File: config.mk
export PLATFORM = asap7
export DESIGN_NAME = busdebugger_command_decoder
export DESIGN_NICKNAME = d
export VERILOG_FILES = /design/src/rtl/busdebugger_pkg.sv /design/src/rtl/hex_nibble_decode.sv /design/src/rtl/busdebugger_command_decoder.sv
export SDC_FILE = /design/constraint.sdc
export NUM_CORES = 1
export LEC_CHECK = 0
export BUFFER_PORTS_ARGS = -buffer_cell BUFx4_ASAP7_75t_R
export CORE_ASPECT_RATIO = 1.2
export CORE_MARGIN = 1
export CORE_UTILIZATION = 45
export CORNER = BC
export DETAILED_ROUTE_END_ITERATION = 12
export PLACE_DENSITY = 0.65
export SYNTH_ARGS = -nofsm -noshare
export SYNTH_HDL_FRONTEND = slang
export SYNTH_HIERARCHICAL = 1
export SYNTH_MINIMUM_KEEP_SIZE = 0
export SYNTH_SLANG_ARGS = --single-unit
File: constraint.sdc
# times in ps, capacitances in fF
create_clock -name comm_clock -period 327 [get_ports comm_clock]
set_input_delay 65.4 -clock comm_clock [delete_from_list [all_inputs] [get_ports comm_clock]]
set_output_delay 65.4 -clock comm_clock [all_outputs]
set_load 2 [all_outputs]
File: src/rtl/busdebugger_pkg.sv
// Shared constants and types for the bus debugger host command path:
// command letters, status bytes, decoder state and decoded operation.
package busdebugger_pkg;

  localparam logic [7:0] CMD_START   = 8'h53; // 'S'
  localparam logic [7:0] CMD_HALT    = 8'h48; // 'H'
  localparam logic [7:0] CMD_TRIGGER = 8'h54; // 'T'
  localparam logic [7:0] CMD_DUMP    = 8'h44; // 'D'
  localparam logic [7:0] CMD_ADDR    = 8'h41; // 'A'
  localparam logic [7:0] CMD_CLEAR   = 8'h43; // 'C'

  localparam logic [7:0] CHR_CR    = 8'h0D;
  localparam logic [7:0] CHR_LF    = 8'h0A;
  localparam logic [7:0] CHR_SPACE = 8'h20;

  localparam logic [7:0] RESP_OK   = 8'h4B; // 'K'
  localparam logic [7:0] RESP_ERR  = 8'h3F; // '?'
  localparam logic [7:0] RESP_BUSY = 8'h42; // 'B'

  typedef enum logic [1:0] {
    ST_IDLE,
    ST_ARG,
    ST_EXEC,
    ST_RESP
  } state_t;

  typedef enum logic [2:0] {
    OP_START,
    OP_HALT,
    OP_TRIGGER,
    OP_DUMP,
    OP_ADDR,
    OP_CLEAR,
    OP_ERROR
  } op_t;

  // Argument-less commands; 'A' and whitespace are handled by the caller.
  function automatic op_t decode_single(input logic [7:0] b);
    case (b)
      CMD_START:   return OP_START;
      CMD_HALT:    return OP_HALT;
      CMD_TRIGGER: return OP_TRIGGER;
      CMD_DUMP:    return OP_DUMP;
      CMD_CLEAR:   return OP_CLEAR;
      default:     return OP_ERROR;
    endcase
  endfunction

  function automatic logic is_whitespace(input logic [7:0] b);
    return (b == CHR_CR) || (b == CHR_LF) || (b == CHR_SPACE);
  endfunction

endpackage

File: src/rtl/hex_nibble_decode.sv
// Combinational ASCII hex digit decoder: '0'-'9', 'A'-'F', 'a'-'f' to a nibble.
module hex_nibble_decode (
  input  logic [7:0] char_code,
  output logic [3:0] nibble,
  output logic       is_hex
);

  // NOTE: every output gets a default before the branches, so no path leaves
  // a value unassigned and no latch is inferred.
  always_comb begin
    nibble = 4'h0;
    is_hex = 1'b0;
    if (char_code >= 8'h30 && char_code <= 8'h39) begin
      nibble = 4'(char_code - 8'h30);
      is_hex = 1'b1;
    end else if (char_code >= 8'h41 && char_code <= 8'h46) begin
      nibble = 4'(char_code - 8'h37);
      is_hex = 1'b1;
    end else if (char_code >= 8'h61 && char_code <= 8'h66) begin
      nibble = 4'(char_code - 8'h57);
      is_hex = 1'b1;
    end
  end

endmodule

File: src/rtl/busdebugger_command_decoder.sv
// Host-to-debugger command parser: consumes USART bytes, drives the bus
// snooper controls and answers every command with one status byte.
module busdebugger_command_decoder
  import busdebugger_pkg::*;
#(
  parameter int ADDR_WIDTH = 32,
  parameter int TIMEOUT    = 16000000
) (
  input  logic                  comm_clock,
  input  logic                  reset_n,
  input  logic [7:0]            rx_data,
  input  logic                  rx_available,
  input  logic                  rx_error,
  output logic                  rx_acknowledge,
  output logic [7:0]            tx_data,
  output logic                  tx_valid,
  input  logic                  tx_ready,
  output logic                  record_start,
  output logic                  record_trigger,
  output logic                  dump_start,
  input  logic                  dump_end,
  output logic [ADDR_WIDTH-1:0] trigger_addr,
  output logic                  trigger_addr_valid
);

  localparam int DIGITS = ADDR_WIDTH / 4;
  localparam int CNT_W  = $clog2(DIGITS + 1);
  localparam int TMR_W  = $clog2(TIMEOUT + 1);

  state_t                state, state_next;
  op_t                   op, op_next;
  logic [ADDR_WIDTH-1:0] acc, acc_next;
  logic [CNT_W-1:0]      digit_cnt, digit_cnt_next;
  logic [TMR_W-1:0]      timer, timer_next;
  logic                  ack_dly;
  logic                  ack_next;
  logic                  tx_valid_next;
  logic [7:0]            tx_data_next;
  logic                  record_start_next;
  logic [ADDR_WIDTH-1:0] trigger_addr_next;
  logic                  trigger_addr_valid_next;
  logic                  dump_busy, dump_busy_next, dump_busy_eff;
  logic [3:0]            nibble;
  logic                  is_hex;

  hex_nibble_decode u_hex (
    .char_code (rx_data),
    .nibble    (nibble),
    .is_hex    (is_hex)
  );

  // The receiver drops rx_available one cycle after seeing the ack, so the
  // cycle after an ack is skipped to avoid acknowledging the same byte twice.
  assign ack_next = ((state == ST_IDLE) || (state == ST_ARG)) &&
                    rx_available && !rx_acknowledge && !ack_dly;

  // A dump_end coinciding with a 'D' frees the snooper before the 'D' is judged.
  assign dump_busy_eff  = dump_busy && !dump_end;
  assign record_trigger = (state == ST_EXEC) && (op == OP_TRIGGER);
  assign dump_start     = (state == ST_EXEC) && (op == OP_DUMP) && !dump_busy_eff;

  always_comb begin
    state_next              = state;
    op_next                 = op;
    acc_next                = acc;
    digit_cnt_next          = digit_cnt;
    timer_next              = timer;
    tx_valid_next           = tx_valid;
    tx_data_next            = tx_data;
    record_start_next       = record_start;
    trigger_addr_next       = trigger_addr;
    trigger_addr_valid_next = trigger_addr_valid;
    dump_busy_next          = dump_busy_eff;

    unique case (state)
      ST_IDLE: begin
        if (rx_acknowledge) begin
          if (rx_error) begin
            op_next    = OP_ERROR;
            state_next = ST_EXEC;
          end else if (rx_data == CMD_ADDR) begin
            acc_next       = '0;
            digit_cnt_next = '0;
            timer_next     = TMR_W'(TIMEOUT);
            state_next     = ST_ARG;
          end else if (!is_whitespace(rx_data)) begin
            op_next    = decode_single(rx_data);
            state_next = ST_EXEC;
          end
        end
      end

      ST_ARG: begin
        if (rx_acknowledge) begin
          if (rx_error || !is_hex) begin
            op_next    = OP_ERROR;
            state_next = ST_EXEC;
          end else begin
            acc_next   = (acc << 4) | ADDR_WIDTH'(nibble);
            timer_next = TMR_W'(TIMEOUT);
            if (digit_cnt == CNT_W'(DIGITS - 1)) begin
              op_next    = OP_ADDR;
              state_next = ST_EXEC;
            end else begin
              digit_cnt_next = digit_cnt + CNT_W'(1);
            end
          end
        end else if (!ack_next) begin
          // A byte already being acknowledged wins over an expiring timer.
          if (timer == '0) begin
            op_next    = OP_ERROR;
            state_next = ST_EXEC;
          end else begin
            timer_next = timer - TMR_W'(1);
          end
        end
      end

      ST_EXEC: begin
        state_next    = ST_RESP;
        tx_valid_next = 1'b1;
        tx_data_next  = RESP_OK;
        case (op)
          OP_START:   record_start_next = 1'b1;
          OP_HALT:    record_start_next = 1'b0;
          OP_TRIGGER: ;
          OP_DUMP: begin
            if (dump_busy_eff) tx_data_next   = RESP_BUSY;
            else               dump_busy_next = 1'b1;
          end
          OP_ADDR: begin
            trigger_addr_next       = acc;
            trigger_addr_valid_next = 1'b1;
          end
          OP_CLEAR:   trigger_addr_valid_next = 1'b0;
          default:    tx_data_next = RESP_ERR;
        endcase
      end

      ST_RESP: begin
        if (tx_ready) begin
          tx_valid_next = 1'b0;
          state_next    = ST_IDLE;
        end
      end

      default: state_next = ST_IDLE;
    endcase
  end

  // NOTE: state registers use non-blocking assignments so every register
  // samples the values from before the edge, independent of statement order.
  always_ff @(posedge comm_clock or negedge reset_n) begin
    if (!reset_n) begin
      state              <= ST_IDLE;
      op                 <= OP_ERROR;
      acc                <= '0;
      digit_cnt          <= '0;
      timer              <= '0;
      ack_dly            <= 1'b0;
      rx_acknowledge     <= 1'b0;
      tx_valid           <= 1'b0;
      tx_data            <= 8'h00;
      record_start       <= 1'b1;
      trigger_addr       <= '0;
      trigger_addr_valid <= 1'b0;
      dump_busy          <= 1'b0;
    end else begin
      state              <= state_next;
      op                 <= op_next;
      acc                <= acc_next;
      digit_cnt          <= digit_cnt_next;
      timer              <= timer_next;
      ack_dly            <= rx_acknowledge;
      rx_acknowledge     <= ack_next;
      tx_valid           <= tx_valid_next;
      tx_data            <= tx_data_next;
      record_start       <= record_start_next;
      trigger_addr       <= trigger_addr_next;
      trigger_addr_valid <= trigger_addr_valid_next;
      dump_busy          <= dump_busy_next;
    end
  end

endmodule
==> impl_results.md, run 1 <==
- Status: finished, final reports clean
- Hold_buf cts: 0
- Buf/Inv on CP: 1
- Seq/Total Area, Yosys: 0.4903
- Design area: 97.19 sq um
- Comb power frac: 0.468
- M4 wire length: between 100 and 150 um
- Max Cap Viol: 0
- Sink Count: between 100 and 150
- R2R depth: 7
- Synth warn: 33
- Delay-heaviest family, CP: flip-flops
- Antenna fix cells: 0
- Min-delay worst type: input port to asynchronous set/reset pin
- Min Tclk post-route: ~280 ps
- Placed cells: approximately 830
- Post-Synthesis Mean Instance Area: around 0.15 sq um
- H-tree lvl count: 3
- Total Power: 0.002137 W
- Post-Layout Cell Count: 840
- Root Driver: BUFx4
- Core Util, Final: 0.5414
- Clock tree buffer depth: 2
- Drt drc: 0
- Synth top area cells: DFFASRHQNx1 (49%), OA21x2 (6.9%), OAI21x1 (6.2%)
- Vias per cell: 6.661
- Net switching power: 0.0008360 W
- Die area: roughly 240 sq um
- Gp weighted congestion: around 0.55
- Final slew viol count: 0
- Largest net degree at the start of global routing: 58
- Synth top area share: 0.4903
- Flop-to-flop setup slack: 57 ps
- Fin. Hold Viols: 0
- M2 WL: about 560 um
- Core area: approximately 180 sq um
- All-Layer GR Usage: 0.07757
- Arrival time worst endpoint: ~220 ps
- Iteration-0 DRC Markers: ~110
- Clk pwr share: 0.128
- Cell variety after synth: 44
- Lkg Pwr: approximately 48 nW
- Io pins: 60
- Number of global-route vias before repair: approximately 5,200
- Setup crit end kind: output port
- RSZ-0062 raised after global routing: no
- Post-CTS Setup Repair Bufs: 0
- Placed cell area: about 96 sq um
- I/O Buffers: 58
- First-pass GRT wire length: 2491 um
- Chip width: around 14 um
- Gate Count Post-Synth: about 560
- Drt wl/cell: 1.783 um
- Rows: between 50 and 60
- Post-DP HPWL: between 1000 and 1500 um
- TNS Setup: 0 ps
- Worst-skew pair later-pin latency: ~50 ps
- Global route total overflow: 0
- Clock-pin slew on the worst setup and hold paths: 24 ps
- Die height: about 17 um
- Drt total wl: roughly 1500 um
- Int Power: 0.001301 W
- Setup violators final: 0
- Sequential share of power: 0.404
- Starting Density: 0.4609
- Critical path's slowest cell: DFFASRHQNx1
- Switch share: 0.3911
- Synthesis-to-layout area growth: 17.48%
- TritonCTS clock tree: done
- Tcrit/Tclk final: 0.8660
- Post-CTS sizing: 0
- CP peak stage delay: 68 ps
- Netlist Area Pre-Place: 82.73 sq um
- Routed wl M3: 798 um
- Yosys reg bits: ~110
- CP required: roughly 260 ps
- Peak VDD IR: about 0.0049 V
- Fmax: about 3500 MHz
- CP Max Fanout: 8
- Worst R2R Start: timer[0]
- P per Cell Area: between 20,000 and 25,000 nW/um^2
- DR vias: approximately 5,600
- Relative slew slack: 0.6058
- CP Launch Type: register
- Layout cell share with drive strength beyond 1: 0.2760
- CP Class: register to output port
- Cell Chain, Critical Path: AND2x2 > AND4x1 > OA21x2 > BUFx4
- Clock Skew: 4.575 ps
- FF-to-FF End: timer[3]
- DRT Pass-1 Iters: 4
- Slew @ Worst Pin: 126.2 ps
- Final nets: between 700 and 800
- Largest area contributor in the netlist: DFFASRHQNx1
- Cts bufs inserted: 9
- Remaining antenna violation count after routing: 0
logic make-up (layout without fill, tap and decap cells):
logic type / count (synthesis) / in the layout / synth area share
AOI/OAI and AO/OA: 162 / 162 / 0.2090
buffers and inverters: 115 / 179 / 0.08953
DFF: 107 / 107 / 0.4903
other: 2 / 108 / 0.001057
and+or+nand+nor: 176 / 176 / 0.2101
cell usage in the layout, fill, tap and decap left out, types with 3 or more instances in the layout:
cell type and n:
NAND2x1 38, AOI21x1 12, BUFx6f 5, AO21x2 10, OR5x1 7, NOR2x1 8
AND3x1 30, NOR2x2 3, OA211x2 5, AND5x2 3, BUFx3 17, OA21x2 56
TIEHIx1 107, AND5x1 4, AND4x2 4, INVx1 81, OAI21x1 44, OR3x1 44
BUFx4 67, AO21x1 29, AND2x2 10, OR2x2 4, DFFASRHQNx1 107, AND4x1 11
Yosys cell counts:
library cell / instances
BUFx12f: 1
INVx1: 81
NOR3x2: 2
OA21x2: 56
OA22x2: 1
AOI211x1: 1
BUFx3: 3
OR2x2: 4
AND2x6: 1
OR4x1: 2
AOI22x1: 1
AO21x2: 10
OAI22x1: 2
OR5x1: 7
INVx8: 1
TIELOx1: 1
BUFx8: 1
NOR2x2: 2
OR3x1: 44
NAND2x2: 1
AND4x2: 4
AND5x1: 4
AND2x2: 10
OA211x2: 5
BUFx4f: 1
OR2x4: 1
NAND2x1: 38
TIEHIx1: 1
BUFx2: 16
AO21x1: 29
AND3x1: 30
BUFx6f: 8
CKINVDCx14: 1
AO221x1: 1
OAI21x1: 44
INVx2: 1
AND4x1: 11
INVx5: 1
AOI21x1: 12
NOR2x1: 9
AND3x2: 1
OR3x2: 2
AND5x2: 3
DFFASRHQNx1: 107
layout make-up:
type	instances	area (sq um)
repair buffers	80	8.136
clock inverters	3	0.2479
multi-input cells	338	34.73
flip-flops and latches	107	40.56
clock buffers	11	1.385
fillers	935	82.32
inverters	85	4.257
tie cells	108	4.724
well taps	108	3.149
worst max path at each step:
stage	cells after the start	slack, ps	end	from
after floorplan	11	38	timer[12]	rx_data[7]
after global routing	4	37	dump_start	state[0]
after global placement	12	11	timer[3]	rx_data[7]
after CTS	4	43	dump_start	state[0]
after detailed placement	12	8	timer[3]	rx_data[7]
final	4	44	dump_start	state[0]
per-stage QoR:
step	setup WS, ps	hold slack (ps)
6_report	43.83	24.24
4_1_cts	42.79	27.52
3_5_place_dp	8.274	38.25
5_1_grt	37.03	25.27
2_1_floorplan	37.82	36.79
3_3_place_gp	11.02	38.15
routing by layer:
| layer | share of wire | up-vias | GRT usage |
|---|---|---|---|
| M7 | 0 | - | 0 |
| M1 | - | 2123 | - |
| M6 | 0 | 0 | 0 |
| M2 | 0.37 | 3176 | 0.1704 |
| M5 | 0.023 | 0 | 0.02116 |
| M3 | 0.53 | 257 | 0.1671 |
| M4 | 0.069 | 39 | 0.01912 |
registers in the layout (all words and copies together) (netlist names):
register	flops
acc	32
trigger_addr	32
timer	24
digit_cnt	4
tx_data	4
op	3
state	2
ack_dly	1
dump_busy	1
record_start	1
rx_acknowledge	1
trigger_addr_valid	1
tx_valid	1
worst register-to-register path, stage by stage, from the launching register on:
cell	delay [ps]
DFFASRHQNx1	56
AND3x1	41
AND4x2	50
OA211x2	33
NOR3x2	25
BUFx3	28
OAI21x1	7
AO21x2	17
power groups by stage:
| stage | Sequential (W) | Clock (W) | Combinational, W |
|---|---|---|---|
| final | 0.000863 | 0.000274 | 0.00100 |
| after global routing | 0.000874 | 0.000290 | 0.00105 |
| after CTS | 0.000864 | 0.000279 | 0.00101 |
| after detailed placement | 0.000878 | 0 | 0.00100 |
| after global placement | 0.000876 | 0 | 0.000995 |
| after floorplan | 0.000852 | 0 | 0.000794 |
Power figures use the tool's default switching activity.
==> run 2, diff against run 1 <==
==> constraint.sdc (replaced) <==
# times in ps, capacitances in fF
create_clock -name comm_clock -period 330 [get_ports comm_clock]
set_input_delay 66 -clock comm_clock [delete_from_list [all_inputs] [get_ports comm_clock]]
set_output_delay 66 -clock comm_clock [all_outputs]
set_load 2 [all_outputs]
==> run 2 against run 1 <==
Net effect: final cell count is 0.12% higher; first-iteration DRC count grew 54%; critical path depth unchanged; clock skew decreased by 0.53 ps; count of clock-buffer cells in the layout unchanged; critical endpoint unchanged.
==> impl_results.md, run 2 (synthesis gave the netlist of run 1 again) <==
- Status: finished, final reports clean (unchanged)
- Setup violators final: 0 (unchanged)
- M4 wire length: 99 um (was 103 um)
- Post-CTS sizing: 0 (unchanged)
- Total Power: 0.002129 W (was 0.002137 W)
- Core area: 179.5 sq um (unchanged)
- Relative slew slack: 0.5220 (was 0.6058)
- M2 Track Usage GR: 0.1656 (was 0.1704)
- Iteration-0 DRC Markers: 162 (was 105)
- Final nets: 742 (was 743)
- Placement Setup Slack: 14.40 ps (was 8.274 ps)
- Fill cell count: 955 (was 935)
- Root Driver: BUFx4 (unchanged)
- Drt wl/cell: 1.819 um (was 1.783 um)
- CP peak stage delay: 65 ps (was 68 ps)
- Hold_buf cts: 0 (unchanged)
- Number of global-route vias before repair: 5,306 (was 5,231)
- P per Cell Area: 21,790 nW/um^2 (was 21,990 nW/um^2)
- Worst setup slack after layout: 50.56 ps (was 43.83 ps)
- Post-Layout Cell Count: 841 (was 840)
- Starting Density: 0.4609 (unchanged)
- Die height: 16.85 um (unchanged)
- Vias per cell: 6.643 (was 6.661)
- CP Max Fanout: 7 (was 8)
- Placed cells: 825 (was 826)
- Clock Skew: 4.049 ps (was 4.575 ps)
- Busiest metal layer after global routing: M3 (was M2)
- Gp weighted congestion: 0.5548 (was 0.5461)
- Slew @ Worst Pin: 153.0 ps (was 126.2 ps)
- Global route total overflow: 0 (unchanged)
- Setup crit end kind: output port (unchanged)
- Die area: 242.3 sq um (unchanged)
- Chip width: 14.38 um (unchanged)
- Post-CTS Setup Repair Bufs: 0 (unchanged)
- CP required: 264 ps (was 262 ps)
- Remaining antenna violation count after routing: 0 (unchanged)
- TritonCTS clock tree: done (unchanged)
- Cell Chain, Critical Path: AND2x2 > AND4x1 > OA21x2 > BUFx4 (unchanged)
- Design area: 97.70 sq um (was 97.19 sq um)
- Cts bufs inserted: 9 (unchanged)
- Routed wl M3: 830 um (was 798 um)
- DRT Pass-1 Iters: 3 (was 4)
- Max Cap Viol: 0 (unchanged)
- Placed cell area: 95.59 sq um (was 95.56 sq um)
- First-pass GRT wire length: 2524 um (was 2491 um)
- CP Class: register to output port (unchanged)
- Fin. Hold Viols: 0 (unchanged)
- Drt drc: 0 (unchanged)
- Fmax: about 3600 MHz
- Io pins: 60 (unchanged)
- Layout cell share with drive strength beyond 1: 0.2769 (was 0.2760)
- Min-delay worst type: input port to asynchronous set/reset pin (unchanged)
- Critical path's slowest cell: DFFASRHQNx1 (unchanged)
- All-Layer GR Usage: 0.07937 (was 0.07757)
- RSZ-0062 raised after global routing: no (unchanged)
- I/O Buffers: 58 (unchanged)
- Largest regs: acc x32, trigger_addr x32, timer x24 (unchanged)
- Min Tclk post-route: ~280 ps
- TNS Setup: 0 ps (unchanged)
- M4 GRT Util: 0.01977 (was 0.01912)
- M2 WL: 565 um (was 560 um)
- Synthesis-to-layout area growth: 18.10% (was 17.48%)
- Tcrit/Tclk final: 0.8468
- Arrival time worst endpoint: 213 ps (was 218 ps)
- Largest net degree at the start of global routing: 71 (was 58)
- Sink Count: 107 (unchanged)
- M3 Track Usage GR: 0.1753 (was 0.1671)
- Drt total wl: 1530 um (was 1498 um)
- CP Launch Type: register (unchanged)
- Lkg Pwr: 48.07 nW (was 47.99 nW)
- Rows: 54 (unchanged)
- Worst-skew pair later-pin latency: 51 ps (was 50 ps)
- H-tree lvl count: 3 (unchanged)
- Clock tree buffer depth: 2 (unchanged)
- Peak VDD IR: 0.005557 V (was 0.004876 V)
- Final slew viol count: 0 (unchanged)
- Antenna fix cells: 0 (unchanged)
- Clock-pin slew on the worst setup and hold paths: 24 ps (about the same)
- Post-DP HPWL: 1121 um (was 1106 um)
- DR vias: 5,587 (was 5,595)
- Commonest non-fill, non-tap cells in the layout: DFFASRHQNx1 (107), TIEHIx1 (107), INVx1 (81) (unchanged)
run 2: cell count changes in the layout (fill, tap and decap cells not counted), sizes merged:
cell / before / now
BUF: 91 / 90
CKINVDC: 1 / 3
run 2: per-layer routing:
metal | part of all wire | up-vias
M7 | 0 | -
M6 | 0 | 0
M5 | 0.024 | 0
M4 | 0.065 | 41
M3 | 0.54 | 238
M2 | 0.37 | 3185
M1 | - | 2123
run 2: final cells by class:
class                           instances  area, sq um  share of cell area
Tie cell                              108        4.724             0.04835
Multi-Input combinational cell        338        34.73              0.3555
Inverter                               85        4.257             0.04358
Tap cell                              108        3.149             0.03223
Clock inverter                          5       0.9477            0.009700
Timing Repair Buffer                   79        8.165             0.08357
Sequential cell                       107        40.56              0.4152
Clock buffer                           11        1.166             0.01194
run 2: final timing paths:
check / start / end / slack [ps] / cells past startpoint
hold / removal: reset_n / trigger_addr[16] / 28 / 1
setup / recovery: state[0] / dump_start / 51 / 4
setup reg to reg: timer[0] / timer[10] / 73 / 8
max in group asynchronous: reset_n / timer[18] / 224 / 2
hold reg to reg: tx_data[3] / tx_data[3] / 39 / 1
min in group comm_clock: dump_end / tx_data[3] / 34 / 3
run 2: through the flow:
step,util,hold slack (ps)
5_1_grt,0.5443,27.91
2_1_floorplan,-,36.79
3_5_place_dp,0.5325,38.44
6_report,0.5443,28.16
3_3_place_gp,0.5325,38.16
4_1_cts,0.5443,32.75
run 2: report_power, final:
| part | internal [W] | leakage, nW | switching [W] | total [W] |
|---|---|---|---|---|
| registers | 0.000694 | 11.9 | 0.000158 | 0.000852 |
| logic | 0.000490 | 34.9 | 0.000515 | 0.00100 |
| clock network | 0.0000969 | 1.30 | 0.000175 | 0.000272 |
| total | 0.00128 | 48.1 | 0.000848 | 0.00213 |
run 2: critical path: cells and delay by family (launching register included):
family	cells	cell delay, ps
DFF	1	65
and+or+nand+nor	2	59
AOI/OAI and AO/OA	1	19
buffers and inverters	1	18
